**src/rtl/shift_unit_32.sv**
```systemverilog
// shift_unit_32: multi-cycle 32-bit shifter/rotator. One bit position is
// moved per clock while a down-counter loaded with the shift amount runs
// to zero; the result is then registered on data_out with a one-cycle
// done pulse.
//
// Handshake: start is a request sampled only while idle (busy low). A
// request is accepted on the rising edge where start=1 and the block is
// idle; data_in, op and shamt are captured on that same edge and ignored
// afterwards. busy stays high from the accepting edge until the edge that
// leaves DONE. done pulses for exactly one cycle with data_out already
// valid. Requests made while busy are dropped, never queued.
module shift_unit_32 (
  input  logic        clk,
  input  logic        reset,
  input  logic        start,
  input  logic [2:0]  op,
  input  logic [31:0] data_in,
  input  logic [4:0]  shamt,
  output logic [31:0] data_out,
  output logic        busy,
  output logic        done
);

  typedef enum logic [1:0] {
    IDLE  = 2'd0,
    SHIFT = 2'd1,
    DONE  = 2'd2
  } state_t;

  localparam logic [2:0] OP_SLL = 3'b001;
  localparam logic [2:0] OP_SRL = 3'b010;
  localparam logic [2:0] OP_SRA = 3'b011;
  localparam logic [2:0] OP_ROR = 3'b100;
  localparam logic [2:0] OP_ROL = 3'b101;

  state_t      state;
  state_t      state_next;
  logic [31:0] work_reg;
  logic [31:0] work_step;
  logic [4:0]  cnt;
  logic [2:0]  op_reg;

  // State register; reset forces IDLE and overrides any request.
  always_ff @(posedge clk) begin
    if (reset) state <= IDLE;
    else       state <= state_next;
  end

  // Next-state decode: accept in IDLE, count in SHIFT, one cycle in DONE.
  always_comb begin
    state_next = state;
    case (state)
      IDLE:    if (start) state_next = SHIFT;
      SHIFT:   if (cnt == 5'd0) state_next = DONE;
      DONE:    state_next = IDLE;
      default: state_next = IDLE;
    endcase
  end

  // Single-bit move of the working register for the captured operation;
  // unknown op codes leave the value untouched.
  always_comb begin
    work_step = work_reg;
    case (op_reg)
      OP_SLL:  work_step = {work_reg[30:0], 1'b0};
      OP_SRL:  work_step = {1'b0, work_reg[31:1]};
      OP_SRA:  work_step = {work_reg[31], work_reg[31:1]};
      OP_ROR:  work_step = {work_reg[0], work_reg[31:1]};
      OP_ROL:  work_step = {work_reg[30:0], work_reg[31]};
      default: work_step = work_reg;
    endcase
  end

  // Datapath: capture on accept, step while counting, publish on completion.
  always_ff @(posedge clk) begin
    if (reset) begin
      work_reg <= 32'h0;
      cnt      <= 5'd0;
      op_reg   <= 3'b000;
      data_out <= 32'h0;
      done     <= 1'b0;
    end else begin
      case (state)
        IDLE: begin
          if (start) begin
            work_reg <= data_in;
            cnt      <= shamt;
            op_reg   <= op;
          end
        end
        SHIFT: begin
          if (cnt != 5'd0) begin
            work_reg <= work_step;
            cnt      <= cnt - 5'd1;
          end else begin
            data_out <= work_reg;
            done     <= 1'b1;
          end
        end
        DONE: begin
          done <= 1'b0;
        end
        default: begin
          done <= 1'b0;
        end
      endcase
    end
  end

  // Busy covers the whole operation including the completion cycle.
  assign busy = (state == SHIFT) || (state == DONE);

endmodule

```
**config.mk**
```make
export PLATFORM = asap7
export DESIGN_NAME = shift_unit_32
export DESIGN_NICKNAME = d
export VERILOG_FILES = /design/src/rtl/shift_unit_32.sv
export SDC_FILE = /design/constraint.sdc
export NUM_CORES = 1
export LEC_CHECK = 0
export ABC_CLOCK_PERIOD_IN_PS = 564
export BUFFER_PORTS_ARGS = -buffer_cell BUFx4_ASAP7_75t_R
export CAP_MARGIN = 15
export CORE_MARGIN = 1.5
export CORE_UTILIZATION = 62
export CORNER = WC
export DETAILED_ROUTE_END_ITERATION = 10
export PLACE_DENSITY = 0.95
export SLEW_MARGIN = 10
export SYNTH_ARGS = -nofsm -noshare
export SYNTH_HDL_FRONTEND = slang
export SYNTH_SLANG_ARGS = --single-unit
export TNS_END_PERCENT = 20
```
**constraint.sdc**
```tcl
# times in ps, capacitances in fF
create_clock -name clk -period 564 [get_ports clk]
set_input_delay 84.6 -clock clk [delete_from_list [all_inputs] [get_ports clk]]
set_output_delay 84.6 -clock clk [all_outputs]
set_load 0.5 [all_outputs]
```
**asap7_excerpts/config.mk**
```make
# From asap7/config.mk (excerpt)
# The design's config.mk overrides what is set with ?=.
export DONT_USE_CELLS          = *x1p*_ASAP7* *xp*_ASAP7*
export DONT_USE_CELLS          += SDF* ICG*
export MIN_ROUTING_LAYER       ?= M2
export MIN_CLK_ROUTING_LAYER   ?= M4
export MAX_ROUTING_LAYER       ?= M7
```
**asap7_excerpts/tech.lef**
```lef
# From asap7/lef/asap7_tech_1x_201209.lef (excerpt)
LAYER M1
  TYPE ROUTING ;
  DIRECTION VERTICAL ;
  PITCH 0.036 ;
  WIDTH 0.018 ;
END M1
LAYER M2
  TYPE ROUTING ;
  DIRECTION HORIZONTAL ;
  WIDTH 0.018 ;
  PITCH 0.045 0.036 ;
END M2
LAYER M3
  TYPE ROUTING ;
  DIRECTION VERTICAL ;
  PITCH 0.036 ;
  WIDTH 0.018 ;
END M3
LAYER M4
  TYPE ROUTING ;
  DIRECTION HORIZONTAL ;
  PITCH 0.048 ;
  WIDTH 0.024 ;
END M4
LAYER M5
  TYPE ROUTING ;
  DIRECTION VERTICAL ;
  PITCH 0.048 ;
  WIDTH 0.024 ;
END M5
LAYER M6
  TYPE ROUTING ;
  DIRECTION HORIZONTAL ;
  PITCH 0.064 ;
  WIDTH 0.032 ;
END M6
LAYER M7
  TYPE ROUTING ;
  DIRECTION VERTICAL ;
  PITCH 0.064 ;
  WIDTH 0.032 ;
  TYPE ROUTING ;
  DIRECTION VERTICAL ;
END M7
# From asap7/lef/asap7sc7p5t_28_R_1x_220121a.lef (excerpt)
SITE asap7sc7p5t
  CLASS CORE ;
  SIZE 0.054 BY 0.270 ;
END asap7sc7p5t
```
**asap7_excerpts/setRC.tcl**
```tcl
# From asap7/setRC.tcl (excerpt)
# Resistance in kohm and capacitance in fF, per um of wire. Final timing uses extracted values instead.
set_layer_rc -layer M2 -resistance 4.62311E-02 -capacitance 1.84542E-01
set_layer_rc -layer M3 -resistance 3.63251E-02 -capacitance 1.53955E-01
set_layer_rc -layer M4 -resistance 2.03083E-02 -capacitance 1.89434E-01
set_layer_rc -layer M5 -resistance 1.93005E-02 -capacitance 1.71593E-01
set_layer_rc -layer M6 -resistance 1.18619E-02 -capacitance 1.76146E-01
set_layer_rc -layer M7 -resistance 1.25311E-02 -capacitance 1.47030E-01
set_wire_rc -signal -resistance 3.23151E-02 -capacitance 1.73323E-01
set_wire_rc -clock -resistance 5.13971E-02 -capacitance 1.44549E-01
```
**asap7_excerpts/cells.lib**
```liberty
/* An excerpt, not the whole library; the values are those that the flow read. It holds, for a
   selection of cell families, the type with the most total area after synthesis of the first run.
   It also covers part of the worst setup path after synthesis of the first run. Delay tables are
   given for some arcs of that path, cut to the rows and columns near its slews and loads. Where
   several tables fit an arc's edges, the slowest sets its delay; tables that set no delay on this
   path are left out. Units and nominal conditions, the same in each file, are given once. Other
   cells, attributes and tables are omitted. */
/* asap7/lib/NLDM/asap7sc7p5t_AO_RVT_SS_nldm_211120.lib.gz */
library (asap7sc7p5t_AO_RVT_SS_nldm_211120) {
  delay_model : table_lookup;
  capacitive_load_unit (1,ff);
  leakage_power_unit : "1pW";
  time_unit : "1ps";
  voltage_unit : "1V";
  input_threshold_pct_fall : 50;
  input_threshold_pct_rise : 50;
  nom_temperature : 100;
  nom_voltage : 0.63;
  output_threshold_pct_fall : 50;
  output_threshold_pct_rise : 50;
  slew_lower_threshold_pct_fall : 10;
  slew_lower_threshold_pct_rise : 10;
  slew_upper_threshold_pct_fall : 90;
  slew_upper_threshold_pct_rise : 90;
  operating_conditions (PVT_0P63V_100C) {
    process : 1;
    temperature : 100;
    voltage : 0.63;
  }
  lu_table_template (delay_template_7x7_x1) {
    variable_1 : input_net_transition;
    variable_2 : total_output_net_capacitance;
  }
  cell (AOI221x1_ASAP7_75t_R) {
    area : 0.20412;
    leakage_power () {
      value : 1776.63;
    }
    pin (Y) {
      direction : output;
      function : "(!A1 * !B1 * !C) + (!A1 * !B2 * !C) + (!A2 * !B1 * !C) + (!A2 * !B2 * !C)";
      max_capacitance : 46.08;
      timing () {
        related_pin : "B2";
        timing_sense : negative_unate;
        timing_type : combinational;
        when : "(A1 * !A2 * B1 * !C)";
        cell_rise (delay_template_7x7_x1) {
          index_1 ("10, 20, 40, 80");
          index_2 ("0.72, 1.44, 2.88");
          values ( \
            "21.1696, 28.0516, 41.7298", \
            "23.5953, 30.5028, 44.1966", \
            "27.7901, 35.1495, 48.9165", \
            "33.4045, 42.3284, 57.9011" \
          );
        }
      }
    }
    pin (A1) {
      direction : input;
      capacitance : 0.820883;
    }
    pin (A2) {
      direction : input;
      capacitance : 0.775728;
    }
    pin (B1) {
      direction : input;
      capacitance : 0.822134;
    }
    pin (B2) {
      direction : input;
      capacitance : 0.782233;
    }
    pin (C) {
      direction : input;
      capacitance : 0.816621;
    }
  }
}
/* asap7/lib/NLDM/asap7sc7p5t_INVBUF_RVT_SS_nldm_220122.lib.gz */
library (asap7sc7p5t_INVBUF_RVT_SS_nldm_211120) {
  lu_table_template (delay_template_7x7_x1) {
    variable_1 : input_net_transition;
    variable_2 : total_output_net_capacitance;
  }
  cell (BUFx6f_ASAP7_75t_R) {
    area : 0.1458;
    pin (Y) {
      direction : output;
      function : "A";
      max_capacitance : 184.32;
      timing () {
        related_pin : "A";
        timing_sense : positive_unate;
        timing_type : combinational;
        cell_fall (delay_template_7x7_x1) {
          index_1 ("20, 40, 80");
          index_2 ("2.88, 5.76");
          values ( \
            "28.8082, 32.1925", \
            "35.6888, 39.0962", \
            "45.8207, 49.4843" \
          );
        }
      }
    }
    pin (A) {
      direction : input;
      capacitance : 1.11924;
    }
  }
}
/* asap7/lib/NLDM/asap7sc7p5t_OA_RVT_SS_nldm_211120.lib.gz */
library (asap7sc7p5t_OA_RVT_SS_nldm_211120) {
  lu_table_template (delay_template_7x7_x1) {
    variable_1 : input_net_transition;
    variable_2 : total_output_net_capacitance;
  }
  cell (OA211x2_ASAP7_75t_R) {
    area : 0.11664;
    leakage_power () {
      value : 2244.72;
    }
    pin (Y) {
      direction : output;
      function : "(A1 * B * C) + (A2 * B * C)";
      max_capacitance : 92.16;
      timing () {
        related_pin : "C";
        timing_sense : positive_unate;
        timing_type : combinational;
        when : "(A1 * A2 * B)";
        cell_fall (delay_template_7x7_x1) {
          index_1 ("10, 20");
          index_2 ("1.44, 2.88");
          values ( \
            "56.8892, 63.1709", \
            "60.2558, 66.5479" \
          );
        }
      }
    }
    pin (A1) {
      direction : input;
      capacitance : 0.452518;
    }
    pin (A2) {
      direction : input;
      capacitance : 0.481403;
    }
    pin (B) {
      direction : input;
      capacitance : 0.364942;
    }
    pin (C) {
      direction : input;
      capacitance : 0.375156;
    }
  }
}
/* asap7/lib/NLDM/asap7sc7p5t_SEQ_RVT_SS_nldm_220123.lib */
library (asap7sc7p5t_SEQ_RVT_SS_nldm_220123) {
  cell (DFFHQNx1_ASAP7_75t_R) {
    area : 0.2916;
    leakage_power () {
      value : 3148.24;
    }
    pin (QN) {
      direction : output;
      function : "IQN";
      max_capacitance : 46.08;
    }
    pin (CLK) {
      direction : input;
      capacitance : 0.446638;
    }
    pin (D) {
      direction : input;
      capacitance : 0.524726;
    }
    ff (IQN,IQNN) {
      clocked_on : "CLK";
      next_state : "!D";
    }
  }
}
/* asap7/lib/NLDM/asap7sc7p5t_SIMPLE_RVT_SS_nldm_211120.lib.gz */
library (asap7sc7p5t_SIMPLE_RVT_SS_nldm_211120) {
  lu_table_template (delay_template_7x7_x1) {
    variable_1 : input_net_transition;
    variable_2 : total_output_net_capacitance;
  }
  cell (NAND2x1_ASAP7_75t_R) {
    area : 0.08748;
    leakage_power () {
      value : 1019.9;
    }
    pin (Y) {
      direction : output;
      function : "(!A) + (!B)";
      max_capacitance : 46.08;
    }
    pin (A) {
      direction : input;
      capacitance : 0.924899;
    }
    pin (B) {
      direction : input;
      capacitance : 0.924444;
    }
  }
  cell (NOR3x2_ASAP7_75t_R) {
    area : 0.2916;
    pin (Y) {
      direction : output;
      function : "(!A * !B * !C)";
      max_capacitance : 92.16;
      timing () {
        related_pin : "A";
        timing_sense : negative_unate;
        timing_type : combinational;
        cell_fall (delay_template_7x7_x1) {
          index_1 ("20, 40, 80, 160");
          index_2 ("2.88, 5.76, 11.52");
          values ( \
            "21.2991, 28.6968, 42.8791", \
            "28.0922, 36.0358, 50.4919", \
            "38.1196, 48.9429, 65.5898", \
            "52.4069, 67.512, 90.2851" \
          );
        }
      }
    }
    pin (A) {
      direction : input;
      capacitance : 2.50344;
    }
    pin (B) {
      direction : input;
      capacitance : 2.43679;
    }
    pin (C) {
      direction : input;
      capacitance : 2.24021;
    }
  }
}
```
# Cells and area after synthesis of the first run, for the excerpt's cell types
[synth_cell_usage]
columns = ["lib_cell", "count", "total_area_um2"]
rows = [
  ["DFFHQNx1", 75, 21.870],
  ["OA211x2", 68, 7.932],
  ["AOI221x1", 31, 6.328],
  ["NAND2x1", 69, 6.036],
  ["BUFx6f", 3, 0.437],
  ["NOR3x2", 1, 0.292],
  ["other types (24)", 265, 20.499],
  ["all cells", 512, 63.394],
]

# Slew, load and delay along the worst setup path after synthesis of the first run
# No wires, ideal clock.
[synth_path_start]
kind = "reg-to-reg"
launch_clock_arrival_ps = 0.0
[synth_arcs]
columns = ["lib_cell", "arc", "edge_in_out", "in_slew_ps", "load_cap_fF", "cell_delay_ps"]
rows = [
  ["DFFHQNx1", "CLK->QN", "rise->rise", 0.0, 3.09, 88.8],
  ["AND3x4", "A->Y", "rise->rise", 61.7, 1.91, 50.2],
  ["AND4x2", "D->Y", "rise->rise", 20.0, 6.60, 77.8],
  ["NOR3x2", "A->Y", "rise->fall", 62.5, 3.84, 36.9],
  ["BUFx6f", "A->Y", "fall->fall", 49.6, 3.68, 39.1],
  ["OA211x2", "C->Y", "fall->fall", 14.9, 0.78, 55.7],
  ["AOI221x1", "B2->Y", "fall->rise", 21.1, 0.52, 22.0],
]
[synth_capture]
arrival_time_ps = 370.4
required_ps = 534.2
path_slack_ps = 163.7

==> flow_metrics.env, run 1 <==
export IMPL_detail_route_iter0_violations=143
export IMPL_clock_root_buffer="BUFx2_ASAP7_75t_R"
export IMPL_post_route_period_util_pct=85.80
export IMPL_design_die_area_sq_um=171.9
export IMPL_fp_dieW_um=13.11
export IMPL_syn_instance_count=512
export IMPL_post_cts_resized_instances=0
export IMPL_synth_cell_types=30
export IMPL_sw_frac_of_total_pct=33.73
export IMPL_tritoncts_num_buffers=9
export IMPL_via_count_of_the_first_global_routing_pass=4269
export IMPL_antenna_violating_nets_post_route=0
export IMPL_route_detailed_vias_per_inst=7.619
export IMPL_synth_cell_area_sq_um=63.39
export IMPL_number_of_sinks_driven_by_the_clock_tree=75
export IMPL_startpoint_type="flip-flop"
export IMPL_crit_path_end_kind="flip-flop"
export IMPL_finalSetupViolCount=0
export IMPL_clock_fmax_ghz=2.067
export IMPL_routed_wl_um=1282
export IMPL_cp_slowest_cell="BUFx2_ASAP7_75t_R"
export IMPL_min_period_ps=483.9
export IMPL_synth_top_flop_cell="DFFHQNx1_ASAP7_75t_R"
export IMPL_drc=0
export IMPL_m4_length_um=167
export IMPL_cp_arrival_ps=570
export IMPL_timing_max_slew_rel_slack_pct=27.55
export IMPL_tightestPinTransition_ps=231.8
export IMPL_postSynthAreaPerCell_sq_um=0.1238
export IMPL_floorplan_rows=37
export IMPL_power_per_cell_area_mw_per_mm2=6011
export IMPL_ioPinCount=77
export IMPL_max_stage_delay_ps=111
export IMPL_post_dr_wirelength_cell_um=2.123
export IMPL_cells_along_the_critical_path="AND3x4, AND4x2, OR3x1, BUFx2, AOI221x1"
export IMPL_core_sq_um=100.9
export IMPL_num_nets_final=569
export IMPL_ys_seq_area_share_pct=34.50
export IMPL_pwr_share_seq_pct=43.6
export IMPL_synth_largest_area_cell="DFFHQNx1_ASAP7_75t_R"
export IMPL_place_port_buffers=76
export IMPL_net_switching_power_uw=140.1
export IMPL_final_hold_violating_endpoints=0
export IMPL_ctsHtreeMaxLevel=3
export IMPL_p_comb_share_pct=39.8
export IMPL_cts_path_max_buffers=2
export IMPL_p_clk_share_pct=16.6
export IMPL_postSynthNetCount=555
export IMPL_max_cap_violations=0
export IMPL_grtUsageTotal_pct=8.955
export IMPL_ys_warn_count=1
export IMPL_rsz0062_at_grt="false"
export IMPL_path_class="flip-flop to flip-flop"
export IMPL_grt_pass1_wl_um=2097
export IMPL_synth_most_common_cell="BUFx2_ASAP7_75t_R"
export IMPL_irDropWorstVdd_mv=2.840
export IMPL_run_status="finished clean"
export IMPL_first_pass_iters=4
export IMPL_cts_tree="done"
export IMPL_hpwlAfterDp_um=870.7
export IMPL_timing_setup_tns_ps=0
export IMPL_yosysTopAreaCellShare_pct=34.50
export IMPL_die_h_um=13.11
export IMPL_antenna_cells=0
export IMPL_overflow=0
export IMPL_m3_wirelength_um=593
export IMPL_crit_fanout=30
export IMPL_cp_required_ps=650
export IMPL_leakage_nw=805.4
export IMPL_area_growth_syn_to_layout_pct=9.015
export IMPL_finalPower_uw=415.4
export IMPL_path_clk_slew_ps=57
export IMPL_asyncSetResetFlopFracSynth_pct=0
export IMPL_clock_skew_ps=10.80
export IMPL_synth_top_cells_by_area="DFFHQNx1_ASAP7_75t_R, OA211x2_ASAP7_75t_R, AOI221x1_ASAP7_75t_R"
export IMPL_maximum_number_of_pins_on_one_net_before_global_route_repair=69
export IMPL_timing_max_transition_violations_final=0
export IMPL_yosys_register_bits=75
export IMPL_drive_gt1_share_pct=35.85
export IMPL_timing_hold_worst_class="primary input to flip-flop"
export IMPL_start_util_pct=62.84
export IMPL_internal_power_uw=274.5
export IMPL_final_fill_count=493
export IMPL_ctsHoldBuffers=0
export IMPL_postCtsSetupRepairBufs=0
export IMPL_routed_via_count=4602
export IMPL_insertion_delay_ps=100
export IMPL_post_synth_most_frequent_cells="BUFx2_ASAP7_75t_R, DFFHQNx1_ASAP7_75t_R, INVx1_ASAP7_75t_R, NAND2x1_ASAP7_75t_R, OA211x2_ASAP7_75t_R"
export IMPL_m2Wirelength_um=471
export IMPL_gpl_final_weighted_congestion=0.5269
export IMPL_route_top_layer_used="M5"
## per-layer routing
metal | vias to the layer above | GRT usage, %
M4 | 59 | 2.814
M3 | 382 | 16.07
M6 | 0 | 0
M7 | - | 0
M2 | 2385 | 21.75
M1 | 1776 | -
M5 | 0 | 3.309
## worst max-delay path, delay by kind of cell (launching register included)
kind	cells	cell delay, ps
buffers and inverters	1	111
DFF	1	111
AOI/OAI and AO/OA	1	61
and+or+nand+nor	3	170
## kinds of logic (layout without fill, tap and decap cells)
family                    count (synthesis)  in the layout  synth area share [%]
DFF                                      75             75                 34.50
xor gates and xnor gates                  1              1                0.2530
AOI/OAI and AO/OA                       153            153                 30.70
and+or+nand+nor                         125            125                 19.16
buffers and inverters                   158            176                 15.39
## per-stage QoR
step / cell area [sq um] / std cells / util (%) / setup slack (ps) / hold WS, ps
finish: 69.11 / 604 / 68.51 / 80.11 / 22.45
global route: 69.11 / 604 / 68.51 / 65.97 / 16.43
CTS: 69.11 / 604 / 68.51 / 91.67 / 22.61
detailed placement: 67.75 / 589 / 67.16 / 103.2 / 90.14
global placement: 67.75 / 589 / 67.16 / 113.0 / 89.57
floorplan: 63.39 / 512 / - / 163.7 / 86.07
## final cells by class
class                           instances  area [sq um]  share of cell area (%)
Inverter                               74         3.266                   4.726
Timing Repair Buffer                   87         8.675                   12.55
Clock buffer                           14         1.283                   1.857
Sequential cell                        75         21.88                   31.67
Multi-Input combinational cell        279         31.77                   45.97
Clock inverter                          1       0.07290                  0.1055
Tap cell                               74         2.158                   3.122
## layout by cell type (no fill, tap or decap), drive strengths merged
| cell | synthesis | final |
|---|---|---|
| NOR3 | 3 | 3 |
| AO32 | 3 | 3 |
| OA211 | 68 | 68 |
| AND2 | 6 | 6 |
| AND3 | 6 | 6 |
| AO31 | 1 | 1 |
| DFFHQN | 75 | 75 |
| OAI21 | 2 | 2 |
| AOI221 | 31 | 31 |
| BUF | 84 | 101 |
| AND4 | 2 | 2 |
| NAND3 | 1 | 1 |
| NAND2 | 69 | 69 |
| OR3 | 3 | 3 |
| OR4 | 31 | 31 |
| AOI21 | 4 | 4 |
| AO21 | 39 | 39 |
| XOR2 | 1 | 1 |
| NOR2 | 4 | 4 |
| INV | 74 | 75 |
| OA21 | 5 | 5 |
## worst paths after layout
check	slack (ps)	cells past startpoint	end	startpoint
hold / removal	22	2	work_reg[7]	reset
setup / recovery	80	5	work_reg[16]	cnt[0]
hold reg to reg	92	1	work_reg[30]	work_reg[30]
setup reg to reg	80	5	work_reg[16]	cnt[0]
## power by group through the flow
| stage | Combinational (mW) | Clock [mW] | Sequential [mW] |
|---|---|---|---|
| final | 0.165 | 0.0691 | 0.181 |
| after global routing | 0.173 | 0.0732 | 0.183 |
| after CTS | 0.165 | 0.0691 | 0.181 |
| after detailed placement | 0.164 | 0 | 0.186 |
| after global placement | 0.161 | 0 | 0.186 |
| after floorplan | 0.147 | 0 | 0.182 |
Note: power is estimated with default switching activity, not from simulation.
==> inputs of run 2 (changes only) <==
--- a/config.mk
+++ b/config.mk
@@ -13,6 +13,7 @@
 export CORNER = WC
 export DETAILED_ROUTE_END_ITERATION = 10
 export PLACE_DENSITY = 0.95
+export RECOVER_POWER = 100
 export SLEW_MARGIN = 10
 export SYNTH_ARGS = -nofsm -noshare
 export SYNTH_HDL_FRONTEND = slang
==> run 2 against run 1 <==
Net effect: flip-flop and latch count is the same; critical endpoint is now work_reg[26]; routed wire length grew 0.39%; highest routed layer unchanged; global-route usage did not move; clock-buffer cell count unchanged; die area unchanged.
==> flow_metrics.env, run 2 (same netlist as run 1, synthesis figures left out) <==
export IMPL_cp_slowest_cell="BUFx2_ASAP7_75t_R"
export IMPL_fin_area_sq_um=68.95
export IMPL_antenna_cells=0
export IMPL_post_dr_wirelength_cell_um=2.131
export IMPL_critical_path_startpoint="state[0]"
export IMPL_ioPinCount=77
export IMPL_cells_along_the_critical_path="INVx2, AND2x2, BUFx2, NAND2x1, OA211x2, AOI221x1"
export IMPL_clock_root_buffer="BUFx2_ASAP7_75t_R"
export IMPL_path_clk_slew_ps=57
export IMPL_core_sq_um=100.9
export IMPL_critical_path_reg2reg_startpoint="state[0]"
export IMPL_fp_dieW_um=13.11
export IMPL_ctsHtreeMaxLevel=3
export IMPL_number_of_sinks_driven_by_the_clock_tree=75
export IMPL_finalPower_uw=415.5
export IMPL_critical_path_endpoint="work_reg[26]"
export IMPL_timing_setup_tns_ps=0
export IMPL_m2Wirelength_um=474
export IMPL_postCtsSetupRepairBufs=0
export IMPL_path_class="flip-flop to flip-flop"
export IMPL_grt_pass1_wl_um=2097
export IMPL_ctsHoldBuffers=0
export IMPL_detail_route_iter0_violations=114
export IMPL_finalSetupViolCount=0
export IMPL_insertion_delay_ps=98
export IMPL_tightestPinTransition_ps=308.8
export IMPL_tritoncts_num_buffers=9
export IMPL_crit_path_end_kind="flip-flop"
export IMPL_routed_wl_um=1287
export IMPL_irDropWorstVdd_mv=2.839
export IMPL_timing_max_slew_rel_slack_pct=3.500
export IMPL_cp_required_ps=633
export IMPL_mostFrequentLayoutCells="BUFx4_ASAP7_75t_R, DFFHQNx1_ASAP7_75t_R, INVx1_ASAP7_75t_R, NAND2x1_ASAP7_75t_R, OA211x2_ASAP7_75t_R"
export IMPL_drive_gt1_share_pct=35.66
export IMPL_floorplan_rows=37
export IMPL_cts_tree="done"
export IMPL_cts_path_max_buffers=2
export IMPL_maximum_number_of_pins_on_one_net_before_global_route_repair=69
export IMPL_min_period_ps=517.2
export IMPL_post_cts_resized_instances=0
export IMPL_run_status="finished clean"
export IMPL_m4_length_um=167
export IMPL_die_h_um=13.11
export IMPL_final_hold_violating_endpoints=0
export IMPL_clock_fmax_ghz=1.933
export IMPL_timing_max_transition_violations_final=0
export IMPL_final_cells=604
export IMPL_crit_fanout=18
export IMPL_cp_arrival_ps=587
export IMPL_gpl_final_weighted_congestion=0.5269
export IMPL_dpl_cell_area_sq_um=67.75
export IMPL_design_die_area_sq_um=171.9
export IMPL_m3_wirelength_um=595
export IMPL_max_cap_violations=0
export IMPL_via_count_of_the_first_global_routing_pass=4269
export IMPL_grtUsageTotal_pct=8.955
export IMPL_r2r_setup_slack_ps=47
export IMPL_reg2regPathDepth=6
export IMPL_startpoint_type="flip-flop"
export IMPL_final_util_pct=68.35
export IMPL_hpwlAfterDp_um=870.7
export IMPL_clock_skew_ps=10.30
export IMPL_max_stage_delay_ps=115
export IMPL_worstReg2RegEnd="work_reg[26]"
export IMPL_dp_cells=589
export IMPL_start_util_pct=62.84
export IMPL_timing_hold_worst_class="primary input to flip-flop"
export IMPL_area_growth_syn_to_layout_pct=8.762
export IMPL_antenna_violating_nets_post_route=0
export IMPL_first_pass_iters=4
export IMPL_power_per_cell_area_mw_per_mm2=6026
export IMPL_leading_cell_type_in_the_layout_fill_and_taps_excluded="BUFx4_ASAP7_75t_R"
export IMPL_routed_via_count=4633
export IMPL_post_route_period_util_pct=91.71
export IMPL_num_nets_final=569
export IMPL_overflow=0
export IMPL_leakage_nw=801.4
export IMPL_rsz0062_at_grt="false"
export IMPL_place_port_buffers=76
export IMPL_route_detailed_vias_per_inst=7.671
export IMPL_drc=0
-- run 2: worst max-delay path, delay by kind of cell (launching register included) --
family	cells	cell delay (ps)
AND/OR/NAND/NOR	2	125
buffers and inverters	2	160
flip-flops	1	112
AO/OA/AOI/OAI	2	81
-- run 2: power by group --
group | internal (mW) | leakage [nW] | switching (mW)
Clock | 0.0287 | 20.9 | 0.0404
Sequential | 0.163 | 205 | 0.0174
Combinational | 0.0825 | 575 | 0.0822
-- run 2: how the worst min path moves through the flow --
| stage | slack (ps) | endpoint | from | cells after the start |
|---|---|---|---|---|
| after floorplan | 86 | work_reg[30] | work_reg[30] | 1 |
| after global placement | 90 | work_reg[30] | work_reg[30] | 1 |
| after detailed placement | 90 | work_reg[30] | work_reg[30] | 1 |
| after CTS | 23 | work_reg[6] | reset | 2 |
| after global routing | 16 | work_reg[6] | reset | 2 |
| final | 23 | work_reg[6] | reset | 2 |
-- run 2: cell type report --
type,instances,area (sq um)
Timing Repair Buffer,87,8.573
Clock buffer,14,1.283
Clock inverter,1,0.07290
Sequential cell,75,21.88
Fill cell,496,31.93
Inverter,74,3.266
Tap cell,74,2.158
Multi-Input combinational cell,279,31.71
-- run 2: per-layer routing --
| layer | share of wire [%] | up-vias | GRT usage (%) |
|---|---|---|---|
| M7 | 0 | - | 0 |
| M6 | 0 | 0 | 0 |
| M5 | 3.8 | 0 | 3.309 |
| M4 | 13 | 55 | 2.814 |
| M3 | 46 | 390 | 16.07 |
| M2 | 37 | 2412 | 21.75 |
| M1 | - | 1776 | - |
-- run 2: through the flow --
stage	hold WS (ps)	setup WS [ps]
4_1_cts	22.61	91.67
2_1_floorplan	86.07	163.7
3_5_place_dp	90.14	103.2
6_report	22.79	46.76
5_1_grt	16.43	35.65
3_3_place_gp	89.57	113.0
==> inputs of run 3 (changes only) <==
--- a/config.mk
+++ b/config.mk
@@ -12,7 +12,7 @@
 export CORE_UTILIZATION = 62
 export CORNER = WC
 export DETAILED_ROUTE_END_ITERATION = 10
-export PLACE_DENSITY = 0.95
+export PLACE_DENSITY = 0.89
 export RECOVER_POWER = 100
 export SLEW_MARGIN = 10
 export SYNTH_ARGS = -nofsm -noshare
==> run 3 against run 2 <==
Net effect: routed wire length rose by 2.6%; total power rose by 4.0%; largest cell class unchanged; cell count rose by 0.33%; largest power group unchanged.
==> flow_metrics.env, run 3 (same netlist as run 1, synthesis figures left out) <==
export IMPL_run_status="finished clean"
export IMPL_antenna_violating_nets_post_route=0
export IMPL_floorplan_rows=37
export IMPL_worstReg2RegEnd="work_reg[24]"
export IMPL_post_cts_resized_instances=0
export IMPL_mostFrequentLayoutCells="BUFx4_ASAP7_75t_R, DFFHQNx1_ASAP7_75t_R, INVx1_ASAP7_75t_R, NAND2x1_ASAP7_75t_R, OA211x2_ASAP7_75t_R"
export IMPL_routed_via_count=4679
export IMPL_ctsHoldBuffers=0
export IMPL_timing_setup_tns_ps=0
export IMPL_leakage_nw=816.0
export IMPL_routed_wl_um=1321
export IMPL_internal_power_uw=287.4
export IMPL_flip_flop_and_latch_area_sq_um=21.88
export IMPL_cp_arrival_ps=586
export IMPL_r2r_setup_slack_ps=47
export IMPL_final_fill_count=513
export IMPL_startpoint_type="flip-flop"
export IMPL_gpl_final_weighted_congestion=0.5380
export IMPL_dp_cells=591
export IMPL_postCtsSetupRepairBufs=0
export IMPL_dpl_cell_area_sq_um=68.04
export IMPL_pwr_share_seq_pct=41.9
export IMPL_sw_frac_of_total_pct=33.29
export IMPL_fin_area_sq_um=69.49
export IMPL_max_cap_violations=0
export IMPL_post_dr_wirelength_cell_um=2.180
export IMPL_fp_dieW_um=13.11
export IMPL_start_util_pct=62.84
export IMPL_worst_hold_startpoint="reset"
export IMPL_grt_pass1_wl_um=2142
export IMPL_critical_path_startpoint="state[1]"
export IMPL_ctsHtreeMaxLevel=3
export IMPL_first_pass_iters=4
export IMPL_rsz0062_at_grt="false"
export IMPL_tritoncts_num_buffers=9
export IMPL_final_cells=606
export IMPL_antenna_cells=0
export IMPL_area_growth_syn_to_layout_pct=9.613
export IMPL_crit_path_end_kind="flip-flop"
export IMPL_net_switching_power_uw=143.8
export IMPL_die_h_um=13.11
export IMPL_overflow=0
export IMPL_num_nets_final=571
export IMPL_insertion_delay_ps=99
export IMPL_cts_tree="done"
export IMPL_reg2regPathDepth=5
export IMPL_hold_path_endpoint="work_reg[8]"
export IMPL_via_count_of_the_first_global_routing_pass=4330
export IMPL_number_of_sinks_driven_by_the_clock_tree=75
export IMPL_path_class="flip-flop to flip-flop"
export IMPL_place_port_buffers=76
export IMPL_path_clk_slew_ps=60
export IMPL_drive_gt1_share_pct=35.53
export IMPL_clock_skew_ps=9.709
export IMPL_core_sq_um=100.9
export IMPL_hpwlAfterDp_um=908.7
export IMPL_route_detailed_vias_per_inst=7.721
export IMPL_worstHoldPathCells=2
export IMPL_clock_root_buffer="BUFx2_ASAP7_75t_R"
export IMPL_p_comb_share_pct=38.3
export IMPL_cp_required_ps=633
export IMPL_area_occupied_by_multi_input_gates_sq_um=31.52
export IMPL_leading_cell_type_in_the_layout_fill_and_taps_excluded="BUFx4_ASAP7_75t_R"
export IMPL_crit_fanout=19
export IMPL_critical_path_reg2reg_startpoint="state[1]"
export IMPL_clock_fmax_ghz=1.936
export IMPL_power_per_cell_area_mw_per_mm2=6218
export IMPL_timing_max_transition_violations_final=0
export IMPL_timing_max_slew_rel_slack_pct=22.25
export IMPL_final_hold_violating_endpoints=0
export IMPL_grtUsageTotal_pct=9.161
export IMPL_maximum_number_of_pins_on_one_net_before_global_route_repair=43
export IMPL_detail_route_iter0_violations=170
export IMPL_tightestPinTransition_ps=248.8
export IMPL_post_route_period_util_pct=91.61
export IMPL_holdWs_ps=12.35
export IMPL_cts_path_max_buffers=2
export IMPL_ioPinCount=77
export IMPL_finalPower_uw=432.0
export IMPL_irDropWorstVdd_mv=2.442
export IMPL_finalSetupViolCount=0
export IMPL_p_clk_share_pct=19.8
export IMPL_design_die_area_sq_um=171.9
export IMPL_timing_hold_worst_class="primary input to flip-flop"
export IMPL_drc=0
export IMPL_min_period_ps=516.7
-- run 3: cell type report --
cell class              count  share of cell area [%]
clock buffers              13                   2.329
well taps                  74                   3.105
repair buffers             89                   12.80
multi-input cells         279                   45.36
flip-flops and latches     75                   31.49
clock inverters             2                  0.2098
inverters                  74                   4.700
-- run 3: critical path, stage by stage, from the launching register on --
cell and delay [ps]:
DFFHQNx1_ASAP7_75t_R 143, AND2x2_ASAP7_75t_R 107, BUFx2_ASAP7_75t_R 122, NAND2x1_ASAP7_75t_R 30
OA211x2_ASAP7_75t_R 56, AOI221x1_ASAP7_75t_R 24
-- run 3: worst max path at each step --
stage              endpoint  slack (ps)
2_1_floorplan   work_reg[1]         164
3_3_place_gp   work_reg[15]         103
3_5_place_dp   work_reg[13]          88
4_1_cts        work_reg[12]          75
5_1_grt        work_reg[27]          35
6_report       work_reg[24]          47
-- run 3: through the flow --
step                      utilization, %  setup WS (ps)
final                              68.88          47.34
after global routing               68.88          34.72
after CTS                          69.20          75.23
after detailed placement           67.45          88.35
after global placement             67.45          102.5
after floorplan                        -          163.7
-- run 3: power groups by stage --
stage / clock, mW / sequential, mW / combinational, mW
3_5_place_dp: 0 / 0.186 / 0.166
3_3_place_gp: 0 / 0.186 / 0.164
6_report: 0.0855 / 0.181 / 0.166
5_1_grt: 0.0893 / 0.183 / 0.173
2_1_floorplan: 0 / 0.182 / 0.147
4_1_cts: 0.0851 / 0.181 / 0.167
-- run 3: layer usage --
layer  vias to the layer above  share of wire, %  wire [um]  track usage, %
M3                         338                49        645           18.13
M7                           -                 0          0               0
M1                        1780                 -          -               -
M2                        2504                36        476           20.69
M5                           0               3.6         48           2.985
M4                          57                11        150           2.792
M6                           0                 0          0               0
